--- src/rtl/vga_timing_pkg.sv ---
// vga_timing_pkg: shared constants for the 640x480@60 VGA timing generator.
//   - Default horizontal/vertical segment lengths and derived totals.
//   - Sync polarity and the foreground/background colours.
//   - 2-bit encoding of the per-axis segment FSM, shared by both axes.
package vga_timing_pkg;

  localparam int CNT_W    = 12;

  localparam int H_ACTIVE = 640;
  localparam int H_FP     = 16;
  localparam int H_SYNC   = 96;
  localparam int H_BP     = 48;
  localparam int H_TOTAL  = H_ACTIVE + H_FP + H_SYNC + H_BP;

  localparam int V_ACTIVE = 480;
  localparam int V_FP     = 10;
  localparam int V_SYNC   = 2;
  localparam int V_BP     = 33;
  localparam int V_TOTAL  = V_ACTIVE + V_FP + V_SYNC + V_BP;

  localparam logic        SYNC_ACTIVE = 1'b0;
  localparam logic [11:0] FG_RGB      = 12'hFFF;
  localparam logic [11:0] BG_RGB      = 12'h000;

  // Segment of one raster axis; the same encoding serves H and V.
  typedef enum logic [1:0] {
    ST_ACT  = 2'd0,
    ST_FP   = 2'd1,
    ST_SYNC = 2'd2,
    ST_BP   = 2'd3
  } axis_state_t;

endpackage

--- src/rtl/vga_timing_if.sv ---
// vga_timing_if: signals between the timing generator, the renderer and the
// VGA connector.
//   master (timing generator): drives vga_x, vga_y, video_on, frame_tick,
//                              hsync, vsync, rgb; reads pixel.
//   slave  (renderer/sink):    drives pixel; reads everything else.
interface vga_timing_if;
  import vga_timing_pkg::*;

  logic             pixel;
  logic [CNT_W-1:0] vga_x;
  logic [CNT_W-1:0] vga_y;
  logic             video_on;
  logic             frame_tick;
  logic             hsync;
  logic             vsync;
  logic [11:0]      rgb;

  modport master (
    input  pixel,
    output vga_x, vga_y, video_on, frame_tick, hsync, vsync, rgb
  );

  modport slave (
    output pixel,
    input  vga_x, vga_y, video_on, frame_tick, hsync, vsync, rgb
  );

endinterface

--- src/rtl/vga_timing_sync_axis.sv ---
// sync_axis: one raster axis -- a position counter plus a 4-segment FSM
// (active, front porch, sync, back porch).
//   clk, rst_n : clock, async active-low reset
//   adv        : advance one position this cycle
//   count      : current position, 0..TOTAL-1
//   in_active  : current position is in the active segment
//   in_sync    : current position is in the sync segment
//   at_end     : count is at TOTAL-1 (wraps on the next advance)
//
// state   | meaning
// --------+-------------------------------
// ST_ACT  | visible region, 0..ACTIVE-1
// ST_FP   | front porch
// ST_SYNC | sync pulse
// ST_BP   | back porch, ends at TOTAL-1
module sync_axis
  import vga_timing_pkg::*;
#(
  parameter int ACTIVE = 640,
  parameter int FP     = 16,
  parameter int SYNC   = 96,
  parameter int BP     = 48
) (
  input  logic             clk,
  input  logic             rst_n,
  input  logic             adv,
  output logic [CNT_W-1:0] count,
  output logic             in_active,
  output logic             in_sync,
  output logic             at_end
);

  localparam int TOTAL = ACTIVE + FP + SYNC + BP;
  localparam logic [CNT_W-1:0] LAST_ACT  = CNT_W'(ACTIVE - 1);
  localparam logic [CNT_W-1:0] LAST_FP   = CNT_W'(ACTIVE + FP - 1);
  localparam logic [CNT_W-1:0] LAST_SYNC = CNT_W'(ACTIVE + FP + SYNC - 1);
  localparam logic [CNT_W-1:0] LAST      = CNT_W'(TOTAL - 1);

  axis_state_t      state, state_nxt;
  logic [CNT_W-1:0] count_nxt;

  always_ff @(posedge clk or negedge rst_n) begin
    if (!rst_n) begin
      state <= ST_ACT;
      count <= '0;
    end else begin
      state <= state_nxt;
      count <= count_nxt;
    end
  end

  // Segment changes on the same advance that moves count past the segment's
  // last position, so state always describes the position in count.
  always_comb begin
    state_nxt = state;
    count_nxt = count;
    if (adv) begin
      count_nxt = at_end ? '0 : count + 1'b1;
      unique case (state)
        ST_ACT:  if (count == LAST_ACT)  state_nxt = ST_FP;
        ST_FP:   if (count == LAST_FP)   state_nxt = ST_SYNC;
        ST_SYNC: if (count == LAST_SYNC) state_nxt = ST_BP;
        ST_BP:   if (at_end)             state_nxt = ST_ACT;
        default:                         state_nxt = ST_ACT;
      endcase
    end
  end

  assign at_end    = (count == LAST);
  assign in_active = (state == ST_ACT);
  assign in_sync   = (state == ST_SYNC);

endmodule

--- src/rtl/vga_timing.sv ---
// vga_timing: 640x480@60 raster generator and VGA output stage.
//   pixel_clk : pixel clock (only clock)
//   rst_n     : async active-low reset
//   vif       : vga_timing_if.master -- vga_x/vga_y/video_on/frame_tick to
//               the renderer, pixel back from it, hsync/vsync/rgb to the
//               connector.
// Outputs hsync/vsync/rgb lag the presented position by one cycle, matching
// the renderer's registered pixel.
// Build option VGA_TEST_PATTERN_EN: replaces the pixel input with an internal
// 16x16 checkerboard for bring-up without the renderer.
module vga_timing #(
  parameter int H_ACTIVE = vga_timing_pkg::H_ACTIVE,
  parameter int H_FP     = vga_timing_pkg::H_FP,
  parameter int H_SYNC   = vga_timing_pkg::H_SYNC,
  parameter int H_BP     = vga_timing_pkg::H_BP,
  parameter int V_ACTIVE = vga_timing_pkg::V_ACTIVE,
  parameter int V_FP     = vga_timing_pkg::V_FP,
  parameter int V_SYNC   = vga_timing_pkg::V_SYNC,
  parameter int V_BP     = vga_timing_pkg::V_BP
) (
  input  logic         pixel_clk,
  input  logic         rst_n,
  vga_timing_if.master vif
);

  localparam int          W       = vga_timing_pkg::CNT_W;
  localparam logic        SYNC_ON = vga_timing_pkg::SYNC_ACTIVE;
  localparam logic [11:0] FG      = vga_timing_pkg::FG_RGB;
  localparam logic [11:0] BG      = vga_timing_pkg::BG_RGB;

  logic [W-1:0] h_cnt, v_cnt;
  logic         h_active, h_in_sync, h_at_end;
  logic         v_active, v_in_sync, v_at_end_unused;
  logic         active_q, hsync_q, vsync_q, frame_tick_q;
  logic         pix;

  sync_axis #(
    .ACTIVE(H_ACTIVE), .FP(H_FP), .SYNC(H_SYNC), .BP(H_BP)
  ) u_h_axis (
    .clk(pixel_clk), .rst_n(rst_n), .adv(1'b1),
    .count(h_cnt), .in_active(h_active), .in_sync(h_in_sync), .at_end(h_at_end)
  );

  sync_axis #(
    .ACTIVE(V_ACTIVE), .FP(V_FP), .SYNC(V_SYNC), .BP(V_BP)
  ) u_v_axis (
    .clk(pixel_clk), .rst_n(rst_n), .adv(h_at_end),
    .count(v_cnt), .in_active(v_active), .in_sync(v_in_sync),
    .at_end(v_at_end_unused)
  );

  assign vif.vga_x    = h_cnt;
  assign vif.vga_y    = v_cnt;
  assign vif.video_on = h_active && v_active;

  always_ff @(posedge pixel_clk or negedge rst_n) begin
    if (!rst_n) begin
      active_q     <= 1'b0;
      hsync_q      <= ~SYNC_ON;
      vsync_q      <= ~SYNC_ON;
      frame_tick_q <= 1'b0;
    end else begin
      active_q     <= h_active && v_active;
      hsync_q      <= h_in_sync ? SYNC_ON : ~SYNC_ON;
      vsync_q      <= v_in_sync ? SYNC_ON : ~SYNC_ON;
      frame_tick_q <= h_at_end && (v_cnt == W'(V_ACTIVE - 1));
    end
  end

`ifdef VGA_TEST_PATTERN_EN
  logic pattern_q;

  always_ff @(posedge pixel_clk or negedge rst_n) begin
    if (!rst_n) pattern_q <= 1'b0;
    else        pattern_q <= h_cnt[4] ^ v_cnt[4];
  end

  assign pix = pattern_q;
`else
  assign pix = vif.pixel;
`endif

  // pix and active_q both describe the previous position and are register
  // outputs, so rgb changes on the same edge as hsync/vsync.
  assign vif.rgb        = active_q ? (pix ? FG : BG) : 12'h000;
  assign vif.hsync      = hsync_q;
  assign vif.vsync      = vsync_q;
  assign vif.frame_tick = frame_tick_q;

endmodule
--- src/flat_wrapper.sv ---
// flat-port wrapper written by rule: the top's interface ports become plain ports
module vga_timing_flat 
#(
  parameter int H_ACTIVE = vga_timing_pkg::H_ACTIVE,
  parameter int H_FP     = vga_timing_pkg::H_FP,
  parameter int H_SYNC   = vga_timing_pkg::H_SYNC,
  parameter int H_BP     = vga_timing_pkg::H_BP,
  parameter int V_ACTIVE = vga_timing_pkg::V_ACTIVE,
  parameter int V_FP     = vga_timing_pkg::V_FP,
  parameter int V_SYNC   = vga_timing_pkg::V_SYNC,
  parameter int V_BP     = vga_timing_pkg::V_BP
)
  (pixel_clk, rst_n, vif_pixel, vif_vga_x, vif_vga_y, vif_video_on, vif_frame_tick, vif_hsync, vif_vsync, vif_rgb);
  vga_timing_if vif_i ();
  input  logic pixel_clk;
  input  logic rst_n;
  input wire logic [$bits(vif_i.pixel)-1:0] vif_pixel;
  output wire logic [$bits(vif_i.vga_x)-1:0] vif_vga_x;
  output wire logic [$bits(vif_i.vga_y)-1:0] vif_vga_y;
  output wire logic [$bits(vif_i.video_on)-1:0] vif_video_on;
  output wire logic [$bits(vif_i.frame_tick)-1:0] vif_frame_tick;
  output wire logic [$bits(vif_i.hsync)-1:0] vif_hsync;
  output wire logic [$bits(vif_i.vsync)-1:0] vif_vsync;
  output wire logic [$bits(vif_i.rgb)-1:0] vif_rgb;
  assign vif_i.pixel = vif_pixel;
  assign vif_vga_x = vif_i.vga_x;
  assign vif_vga_y = vif_i.vga_y;
  assign vif_video_on = vif_i.video_on;
  assign vif_frame_tick = vif_i.frame_tick;
  assign vif_hsync = vif_i.hsync;
  assign vif_vsync = vif_i.vsync;
  assign vif_rgb = vif_i.rgb;
  vga_timing #(.H_ACTIVE(H_ACTIVE), .H_FP(H_FP), .H_SYNC(H_SYNC), .H_BP(H_BP), .V_ACTIVE(V_ACTIVE), .V_FP(V_FP), .V_SYNC(V_SYNC), .V_BP(V_BP)) u_core (.pixel_clk(pixel_clk), .rst_n(rst_n), .vif(vif_i));
endmodule
--- config.mk ---
export PLATFORM = ihp-sg13g2
export DESIGN_NAME = vga_timing_flat
export DESIGN_NICKNAME = d
export VERILOG_FILES = /design/src/rtl/vga_timing_pkg.sv /design/src/rtl/vga_timing_if.sv /design/src/rtl/vga_timing_sync_axis.sv /design/src/rtl/vga_timing.sv /design/src/flat_wrapper.sv
export SDC_FILE = /design/constraint.sdc
export NUM_CORES = 1
export LEC_CHECK = 0
export BUFFER_PORTS_ARGS = -buffer_cell sg13g2_buf_2
export CAP_MARGIN = 30
export CORE_MARGIN = 22
export CORE_UTILIZATION = 40
export CTS_CLUSTER_SIZE = 8
export DETAILED_ROUTE_END_ITERATION = 16
export MAX_ROUTING_LAYER = Metal4
export PLACE_DENSITY = 0.65
export SYNTH_ARGS = -nofsm -noshare
export SYNTH_HDL_FRONTEND = slang
export SYNTH_HIERARCHICAL = 1
export SYNTH_SLANG_ARGS = --single-unit
--- constraint.sdc ---
create_clock -name pixel_clk -period 1.6 [get_ports pixel_clk]
set_clock_uncertainty 0.15 [all_clocks]
set_input_delay 0.08 -clock pixel_clk [delete_from_list [all_inputs] [get_ports pixel_clk]]
set_output_delay 0.08 -clock pixel_clk [all_outputs]
set_load 0.02 [all_outputs]
==> impl_metrics.env, run 1 <==
export IMPL_crit_chain="nor4_2 -> nand4_1 -> nor2_2 -> nand3_1 -> or2_1 -> nor4_2 -> nand2_1 -> xnor2_1"
export IMPL_power_density_nw_per_um2=525
export IMPL_nets=246
export IMPL_syn_cell_area_um2=3020
export IMPL_ios=43
export IMPL_regArea_um2=1570
export IMPL_drtIter0Drc=53
export IMPL_tap_cells=0
export IMPL_antenna_found_initial=0
export IMPL_worstSkewPairLatency_ns=0.23
export IMPL_track_usage_pct=6.84
export IMPL_vias_per_cell=5.53
export IMPL_grt_overflow_total=0
export IMPL_grt_pass1_vias=1453
export IMPL_clock_sinks=32
export IMPL_hp_class="register to register"
export IMPL_yosysSeqAreaShare_pct=51.9
export IMPL_post_place_ws_ns=0.0252
export IMPL_path_max_fanout=4
export IMPL_htree_levels=3
export IMPL_setup_viol=0
export IMPL_max_slew_margin_pct=90.6
export IMPL_switching_share_pct=20.1
export IMPL_cp_arrival_ns=1.53
export IMPL_critPathLaunchType="register"
export IMPL_status="finished, final reports clean"
export IMPL_total_power_uw=1940
export IMPL_grt_max_degree=9
export IMPL_clockBufferDepth=2
export IMPL_p_seq_share_pct=64.1
export IMPL_p_leak_uw=0.235
export IMPL_ctsResizeCount=0
export IMPL_drv_slew=0
export IMPL_worst_pin_slew_ns=0.235
export IMPL_cts_root_buf="buf_4"
export IMPL_min_period_ns=1.57
export IMPL_synth_distinct_cells=29
export IMPL_gp_congestion=0.690
export IMPL_hold_viol=0
export IMPL_drtAntennaViolNets=0
export IMPL_slowest_delay_ns=0.20
export IMPL_num_vias=1372
export IMPL_clkPwrFrac_pct=23.2
export IMPL_dr_pass1_iters=4
export IMPL_num_antenna_cells=0
export IMPL_rows=22
export IMPL_fmax_mhz=635
export IMPL_fillers=418
export IMPL_slowest_stage="dfrbpq_2"
export IMPL_placed_area_um2=3450
export IMPL_startpoint="u_core/u_h_axis/count[6]"
export IMPL_numCtsBuffers=9
export IMPL_die_x_um=131
export IMPL_drt_wl_total_um=5920
export IMPL_final_area_um2=3710
export IMPL_final_core_util_pct=51.6
export IMPL_rsz0062_at_grt="true"
export IMPL_hold_path_startpoint="u_core/u_h_axis/state[0]"
export IMPL_setup_tns_ns=0
export IMPL_finalCritPeriodShare_pct=98.4
export IMPL_route_detailed_drc=0
export IMPL_cts_tree="done"
export IMPL_multi_input_area_um2=1290
export IMPL_cts_clk_slew_worst_paths_ns=0.04
export IMPL_dp_hpwl_um=4350
export IMPL_initial_core_util_pct=42.1
export IMPL_syn_inst=174
export IMPL_drive_above_1_share_pct=26.2
export IMPL_cp_required_ns=1.56
export IMPL_port_buffers=42
export IMPL_yosysWarnings=6
export IMPL_syn_area_per_cell_um2=17.4
export IMPL_grt_pass1_wl_um=9230
export IMPL_wire_per_inst_um=23.9
export IMPL_vdd_ir_drop_max_uv=5620
export IMPL_r2r_start="u_core/u_h_axis/count[6]"
export IMPL_p_sw_uw=391
export IMPL_dieArea_um2=17100
export IMPL_synth_seq_cells=32
export IMPL_final_setup_worst_slack_ns=0.0264
export IMPL_areaGrowthSynthToFinish_pct=22.6
export IMPL_drv_fanout=0
export IMPL_maxCapViolations=0
export IMPL_core_area_um2=7190
export IMPL_die_y_um=131
export IMPL_internal_power_uw=1550
export IMPL_critPathKind="register to register"
export IMPL_cpMostUsedCell="nor4_2"
export IMPL_comb_power_share_pct=12.6
export IMPL_cp_end_kind="register"
## worst max-delay path: cells and delay by family (launching register included)
kind | cells | cell delay (ns)
flip-flops | 1 | 0.20
XOR/XNOR | 1 | 0.10
AND/OR/NAND/NOR | 7 | 1.03
## layout make-up
type | count | area share, %
sequential | 32 | 42.5
multi-input combinational | 118 | 34.8
timing repair buffer | 66 | 15.2
clock buffer | 16 | 4.90
inverter | 11 | 1.62
tie | 5 | 0.979
## cell usage after synthesis (all sizes together)
master,n,area [um^2]
xor2,7,102
or2,4,36.3
nand3,9,81.6
nor3,5,59.9
a22oi,2,21.7
o21ai,11,99.8
xnor2,13,189
or3,1,12.7
mux2,2,36.3
nor2,11,79.8
inv,11,59.9
nor4,8,142
and2,4,36.3
tiehi,1,7.26
buf,12,103
nand2,17,127
a21oi,4,36.3
nand4,6,65.3
or4,2,29.0
nand3b,2,25.4
nand2b,2,18.1
dfrbpq,32,1570
nor2b,6,58.1
and4,2,29.0
## layer usage
metal   routed length (um)  share of wire (%)  track usage, %
Metal5                   0                  0               -
Metal3                2610                 44            7.49
Metal2                3280                 55            12.8
Metal4                  30               0.51               0
## cell usage in the layout, fill, tap and decap left out, types with 4 or more instances in the layout
master	n
a21oi_1	4
and2_1	4
buf_1	30
buf_2	42
buf_4	9
dfrbpq_1	28
dfrbpq_2	4
inv_1	11
nand2_1	16
nand3_1	9
nand4_1	6
nor2_1	10
nor2b_1	5
nor4_2	5
o21ai_1	11
or2_1	4
tiehi	5
xnor2_1	13
xor2_1	7
## timing repair
action                                  4_1_cts  5_1_grt
endpoints found under the setup margin        0        4
endpoints found under the hold margin         1        0
hold buffers                                  1        0
setup buffers                                 0        8
## power by group through the flow
stage	logic [uW]	clock network, uW	registers [uW]
4_1_cts	233	463	1250
5_1_grt	271	500	1260
6_report	246	451	1250
2_1_floorplan	75.3	0	1310
3_5_place_dp	230	0	1260
3_3_place_gp	229	0	1260
## logic make-up after synthesis
logic type      Yosys count  share of synthesized area [%]
other cells               1                          0.240
flops                    32                           51.9
compound gates           17                           5.22
simple gates             79                           26.5
buf+inv                  23                           5.40
xor+xnor                 20                           9.60
mux                       2                           1.20
## final timing paths
check	end	slack [ns]	depth (start not counted)
worst max-delay path	u_core/u_v_axis/count[11]	0.03	8
worst min-delay path	u_core/vif.hsync	0.16	1
worst max register to register	u_core/u_v_axis/count[11]	0.03	8
worst min register to register	u_core/vif.hsync	0.16	1
max in group asynchronous	u_core/u_v_axis/count[0]	0.72	3
min in group asynchronous	u_core/u_v_axis/count[6]	0.28	2
## state kept, by name, summed over array words and instances, names as in the netlist
| signal | cells |
|---|---|
| u_core/active_q | 1 |
| u_core/u_h_axis/count | 12 |
| u_core/u_h_axis/state | 2 |
| u_core/u_v_axis/count | 12 |
| u_core/u_v_axis/state | 2 |
| u_core/vif.frame_tick | 1 |
| u_core/vif.hsync | 1 |
| u_core/vif.vsync | 1 |
## per-stage QoR
stage | instances | hold WS (ns)
2_1_floorplan | 178 | 0.0270
3_3_place_gp | 223 | 0.143
3_5_place_dp | 223 | 0.149
4_1_cts | 240 | 0.159
5_1_grt | 248 | 0.186
6_report | 248 | 0.164
Power figures use the tool's default switching activity.
==> inputs of run 2 (changes only) <==
--- a/config.mk
+++ b/config.mk
@@ -12,8 +12,7 @@
 export CTS_CLUSTER_SIZE = 8
 export DETAILED_ROUTE_END_ITERATION = 16
 export MAX_ROUTING_LAYER = Metal4
-export PLACE_DENSITY = 0.65
+export PLACE_DENSITY = 0.66
 export SYNTH_ARGS = -nofsm -noshare
 export SYNTH_HDL_FRONTEND = slang
-export SYNTH_HIERARCHICAL = 1
 export SYNTH_SLANG_ARGS = --single-unit
==> run 2 against run 1 <==
  * Die area is 4.0% lower
  * Count of clock-buffer cells in the layout decreased by 7
  * Wire length shrank 11%
  * Register-to-register slack improved by 0.13 ns
  * Largest power group unchanged
  * Highest routed layer unchanged
==> impl_metrics.env, run 2 <==
export IMPL_vdd_ir_drop_max_uv=9120
export IMPL_critPathLaunchType="register"
export IMPL_worstSkewPairLatency_ns=0.22
export IMPL_r2r_slack_ns=0.16
export IMPL_core_area_um2=6990
export IMPL_hp_class="register to register"
export IMPL_tap_cells=0
export IMPL_layout_common_cells="buf_2, dfrbpq_1, xnor2_1, inv_1, nand3_1"
export IMPL_rows=22
export IMPL_num_vias=1242
export IMPL_synth_seq_cells=32
export IMPL_track_usage_pct=6.75
export IMPL_max_slew_margin_pct=89.6
export IMPL_dieArea_um2=16500
export IMPL_maxCapViolations=0
export IMPL_synthTopCellsByCount="dfrbpq_1, xnor2_1, inv_1, nand3_1"
export IMPL_min_period_ns=1.44
export IMPL_wire_per_inst_um=24.1
export IMPL_cp_required_ns=1.55
export IMPL_syn_cell_area_um2=2840
export IMPL_dr_pass1_iters=4
export IMPL_synth_top_area_cell="dfrbpq_1"
export IMPL_critPathKind="register to register"
export IMPL_fmax_mhz=695
export IMPL_clock_sinks=32
export IMPL_numCtsBuffers=9
export IMPL_synth_distinct_cells=28
export IMPL_drive_above_1_share_pct=25.7
export IMPL_cpMostUsedCell="nand4_1"
export IMPL_netlist_area_leader_share_pct=55.2
export IMPL_crit_chain="nand4_1 -> buf_2 -> buf_1 -> nor4_1 -> nand4_1 -> nor2b_1 -> o21ai_1"
export IMPL_crit_family="simple AND/OR/NAND/NOR gates"
export IMPL_path_buf_inv=2
export IMPL_finalNonFillerCells=218
export IMPL_status="finished, final reports clean"
export IMPL_slowest_delay_ns=0.26
export IMPL_synth_flop_cell="dfrbpq_1"
export IMPL_grt_max_degree=9
export IMPL_wl_metal3_um=2210
export IMPL_initial_core_util_pct=40.7
export IMPL_yosysWarnings=1
export IMPL_dp_cells=207
export IMPL_hold_ws_ns=0.139
export IMPL_layout_commonest_cell="buf_2"
export IMPL_drv_slew=0
export IMPL_cts_tree="done"
export IMPL_drt_wl_total_um=5260
export IMPL_fillers=412
export IMPL_grt_pass1_vias=1314
export IMPL_synthMostInstantiatedCell="dfrbpq_1"
export IMPL_yosysSeqAreaShare_pct=55.2
export IMPL_die_y_um=128
export IMPL_drtIter0Drc=61
export IMPL_cp_arrival_ns=1.39
export IMPL_worst_pin_slew_ns=0.260
export IMPL_cp_end_kind="register"
export IMPL_rsz0062_at_grt="false"
export IMPL_grt_pass1_wl_um=8410
export IMPL_syn_inst=162
export IMPL_clockBufferDepth=2
export IMPL_drtAntennaViolNets=0
export IMPL_wl_metal4_um=54
export IMPL_nets=223
export IMPL_syn_area_per_cell_um2=17.5
export IMPL_cts_root_buf="buf_4"
export IMPL_cts_clk_slew_worst_paths_ns=0.04
export IMPL_hold_viol=0
export IMPL_setup_viol=0
export IMPL_grt_overflow_total=0
export IMPL_slowest_stage="nor4_1"
export IMPL_route_detailed_drc=0
export IMPL_dp_hpwl_um=4160
export IMPL_power_density_nw_per_um2=437
export IMPL_areaGrowthSynthToFinish_pct=19.7
export IMPL_setup_tns_ns=0
export IMPL_synthTopCellsByArea="dfrbpq_1, xnor2_1, nand3_1, buf_1, nor2_1"
export IMPL_wl_metal2_um=3000
export IMPL_port_buffers=42
export IMPL_num_antenna_cells=0
export IMPL_htree_levels=3
export IMPL_reg_top3="u_core.u_h_axis.count x12, u_core.u_v_axis.count x12"
export IMPL_p_leak_uw=0.240
export IMPL_finalCritPeriodShare_pct=90.0
export IMPL_drv_fanout=0
export IMPL_ios=43
export IMPL_antenna_found_initial=0
export IMPL_die_x_um=128
export IMPL_synth_nets=165
export IMPL_gp_congestion=0.700
export IMPL_vias_per_cell=5.70
export IMPL_path_max_fanout=5
==> run 2: cell types whose count changed after synthesis, moves of 4 or more <==
cell,previous run,this run
nand3_1,9,14
o21ai_1,11,7
and3_1,0,4
nor4_2,5,1
nand2_1,16,8
xor2_1,7,2
nor2b_1,5,1
==> run 2: cell type report <==
| class | instances | area, um^2 | share of cell area, % |
|---|---|---|---|
| Multi-Input combinational cell | 104 | 1110 | 32.6 |
| Timing Repair Buffer | 59 | 519 | 15.3 |
| Clock buffer | 9 | 131 | 3.84 |
| Inverter | 14 | 76.2 | 2.24 |
| Sequential cell | 32 | 1570 | 46.1 |
==> run 2: timing repair <==
item,4_1_cts,5_1_grt
endpoints found under the setup margin,0,1
setup buffers,0,1
hold buffers,1,0
hold endpoints to repair,3,0
resized for setup,0,0
==> run 2: worst register-to-register path, stage by stage, from the launching register on <==
cell,delay [ns]
dfrbpq_1,0.24
nand4_1,0.12
buf_2,0.12
buf_1,0.08
nor4_1,0.26
nand4_1,0.16
nor2b_1,0.10
o21ai_1,0.09
==> run 2: final timing paths <==
path / startpoint / endpoint / cells past startpoint
min reg2reg: u_core.u_v_axis.state[0] / u_core.vif.vsync / 1
max reg2reg: u_core.u_h_axis.count[1] / u_core.u_h_axis.state[0] / 7
min in group asynchronous: rst_n / u_core.u_v_axis.count[2] / 2
max: u_core.u_h_axis.count[1] / u_core.u_h_axis.state[0] / 7
min: u_core.u_v_axis.state[0] / u_core.vif.vsync / 1
max in group asynchronous: rst_n / u_core.vif.vsync / 4
==> run 2: cells by family after synthesis <==
group,after synthesis,synth area share (%)
compound gates,16,5.30
mux,1,0.639
simple gates,69,23.9
flops,32,55.2
buf+inv,26,5.81
xor+xnor,18,9.20
==> run 2: where the power goes <==
group	internal, uW	switching, uW
Clock	205	178
Sequential	1070	0
Combinational	12.5	25.5
==> run 2: metal layers <==
layer   GRT usage [%]  share of wire [%]
Metal5              -                  0
Metal4              0                1.0
Metal3           6.84                 42
Metal2           13.4                 57
==> run 2: per-stage QoR <==
stage | utilization [%] | worst slack, ns | cell area [um^2] | power [uW]
finish | 48.7 | 0.160 | 3400 | 1490
global route | 48.7 | 0.0608 | 3400 | 1530
global placement | 46.5 | 0.185 | 3250 | 1120
detailed placement | 46.5 | 0.122 | 3250 | 1120
CTS | 48.6 | 0.102 | 3390 | 1500
floorplan | - | 0.132 | 2840 | 1100
==> inputs of run 3 (changes only) <==
--- a/config.mk
+++ b/config.mk
@@ -5,6 +5,7 @@
 export SDC_FILE = /design/constraint.sdc
 export NUM_CORES = 1
 export LEC_CHECK = 0
+export ABC_CLOCK_PERIOD_IN_PS = 1800
 export BUFFER_PORTS_ARGS = -buffer_cell sg13g2_buf_2
 export CAP_MARGIN = 30
 export CORE_MARGIN = 22
@@ -12,7 +13,6 @@
 export CTS_CLUSTER_SIZE = 8
 export DETAILED_ROUTE_END_ITERATION = 16
 export MAX_ROUTING_LAYER = Metal4
-export PLACE_DENSITY = 0.66
 export SYNTH_ARGS = -nofsm -noshare
 export SYNTH_HDL_FRONTEND = slang
 export SYNTH_SLANG_ARGS = --single-unit
==> constraint.sdc (replaced) <==
create_clock -name pixel_clk -period 1.8 [get_ports pixel_clk]
set_clock_uncertainty 0.15 [all_clocks]
set_input_delay 0.09 -clock pixel_clk [delete_from_list [all_inputs] [get_ports pixel_clk]]
set_output_delay 0.09 -clock pixel_clk [all_outputs]
set_load 0.02 [all_outputs]
==> run 3 against run 2 <==
  * Combinational power fell by 10%
  * Sequential power decreased by 11%
  * Utilization fell by 0.60 points
  * Die area stayed put
  * Fmax fell by 8.1%
  * Wire length shrank 2.1%
  * Sequential share of layout area increased by 0.57 points
  * Critical path type unchanged
==> impl_metrics.env, run 3 (synthesis gave the netlist of run 2 again) <==
export IMPL_total_power_uw=1320
export IMPL_path_max_fanout=6
export IMPL_die_y_um=128
export IMPL_finalCritPeriodShare_pct=87.0
export IMPL_fmax_mhz=638
export IMPL_port_buffers=42
export IMPL_power_density_nw_per_um2=393
export IMPL_rsz0062_at_grt="false"
export IMPL_tap_cells=0
export IMPL_reg_top3="u_core.u_h_axis.count x12, u_core.u_v_axis.count x12"
export IMPL_setup_tns_ns=0
export IMPL_clockBufferDepth=2
export IMPL_grt_overflow_total=0
export IMPL_core_area_um2=6990
export IMPL_clock_sinks=32
export IMPL_dr_pass1_iters=4
export IMPL_worstSkewPairLatency_ns=0.22
export IMPL_grt_pass1_wl_um=8120
export IMPL_vdd_ir_drop_max_uv=4210
export IMPL_drtAntennaViolNets=0
export IMPL_dieArea_um2=16500
export IMPL_slowest_delay_ns=0.29
export IMPL_vias_per_cell=5.77
export IMPL_slowest_stage="nand4_1"
export IMPL_p_leak_uw=0.240
export IMPL_cp_required_ns=1.75
export IMPL_grt_max_degree=9
export IMPL_ctsResizeCount=0
export IMPL_max_slew_margin_pct=88.8
export IMPL_layout_commonest_cell="buf_2"
export IMPL_cp_end_kind="register"
export IMPL_drv_slew=0
export IMPL_num_vias=1228
export IMPL_status="finished, final reports clean"
export IMPL_route_detailed_drc=0
export IMPL_track_usage_pct=6.46
export IMPL_num_antenna_cells=0
export IMPL_cts_clk_slew_worst_paths_ns=0.04
export IMPL_cp_arrival_ns=1.52
export IMPL_cts_root_buf="buf_4"
export IMPL_numCtsBuffers=9
export IMPL_initial_core_util_pct=40.7
export IMPL_htree_levels=3
export IMPL_nets=218
export IMPL_cts_tree="done"
export IMPL_drt_wl_total_um=5150
export IMPL_areaGrowthSynthToFinish_pct=18.3
export IMPL_antenna_found_initial=0
export IMPL_drv_fanout=0
export IMPL_hold_viol=0
export IMPL_dp_hpwl_um=4010
export IMPL_cpMostUsedCell="nand4_1"
export IMPL_layout_common_cells="buf_2, dfrbpq_1, xnor2_1, inv_1, nand3_1"
export IMPL_die_x_um=128
export IMPL_min_period_ns=1.57
export IMPL_hp_class="register to register"
export IMPL_critPathKind="register to register"
export IMPL_maxCapViolations=0
export IMPL_critPathLaunchType="register"
export IMPL_grt_pass1_vias=1295
export IMPL_setup_viol=0
export IMPL_ios=43
export IMPL_gp_congestion=0.694
export IMPL_wire_per_inst_um=24.2
export IMPL_drtIter0Drc=46
export IMPL_crit_chain="nand4_1 -> nor2_1 -> and4_2 -> nand4_1 -> xnor2_1"
export IMPL_rows=22
export IMPL_worst_pin_slew_ns=0.281
export IMPL_drive_above_1_share_pct=24.9
[run 3: cell count changes in the layout (fill, tap and decap cells not counted)]
cell   before  now
buf_2      45   42
buf_1      13   11
[run 3: worst paths after layout]
kind                                          start                   endpoint  slack (ns)  depth (start not counted)
max                        u_core.u_h_axis.count[0]  u_core.u_h_axis.count[11]        0.23                          5
max in group asynchronous                     rst_n            u_core.active_q        0.71                          4
max reg2reg                u_core.u_h_axis.count[0]  u_core.u_h_axis.count[11]        0.23                          5
min reg2reg                u_core.u_v_axis.state[0]           u_core.vif.vsync        0.14                          1
min                        u_core.u_v_axis.state[0]           u_core.vif.vsync        0.14                          1
min in group asynchronous                     rst_n   u_core.u_h_axis.count[0]        0.29                          2
[run 3: worst max-delay path: cells and delay by family, from the launching register on]
family                    cells  cell delay, ns
and+or+nand+nor               4            0.95
xor gates and xnor gates      1            0.12
DFF                           1            0.24
[run 3: timing repair]
action,CTS,global route
hold endpoints to repair,4,0
setup buffers,0,0
hold buffers,1,0
[run 3: through the flow]
step           hold WS (ns)  std cells  setup WS [ns]  instance area (um^2)  util [%]
6_report              0.141        213          0.233                  3360      48.1
5_1_grt               0.166        213         0.0818                  3360      48.1
4_1_cts               0.145        213          0.215                  3360      48.1
3_5_place_dp          0.135        203          0.225                  3210      46.0
3_3_place_gp          0.137        203          0.284                  3210      46.0
2_1_floorplan        0.0370        162          0.332                  2840         -
[run 3: routing by layer]
metal	up-vias	wire length, um	GRT usage, %
Metal5	-	0	-
Metal1	682	-	-
Metal3	6	2280	6.97
Metal4	0	44	0
Metal2	540	2830	12.2
[run 3: cell type report]
class | count | area (um^2)
clock buffers | 9 | 131
flip-flops and latches | 32 | 1570
repair buffers | 54 | 477
fillers | 417 | 3630
multi-input cells | 104 | 1110
inverters | 14 | 76.2
[run 3: report_power, final]
part	internal, uW	switching, uW	total, uW
Clock	182	155	338
Combinational	11.1	23.0	34.2
Sequential	949	0	949
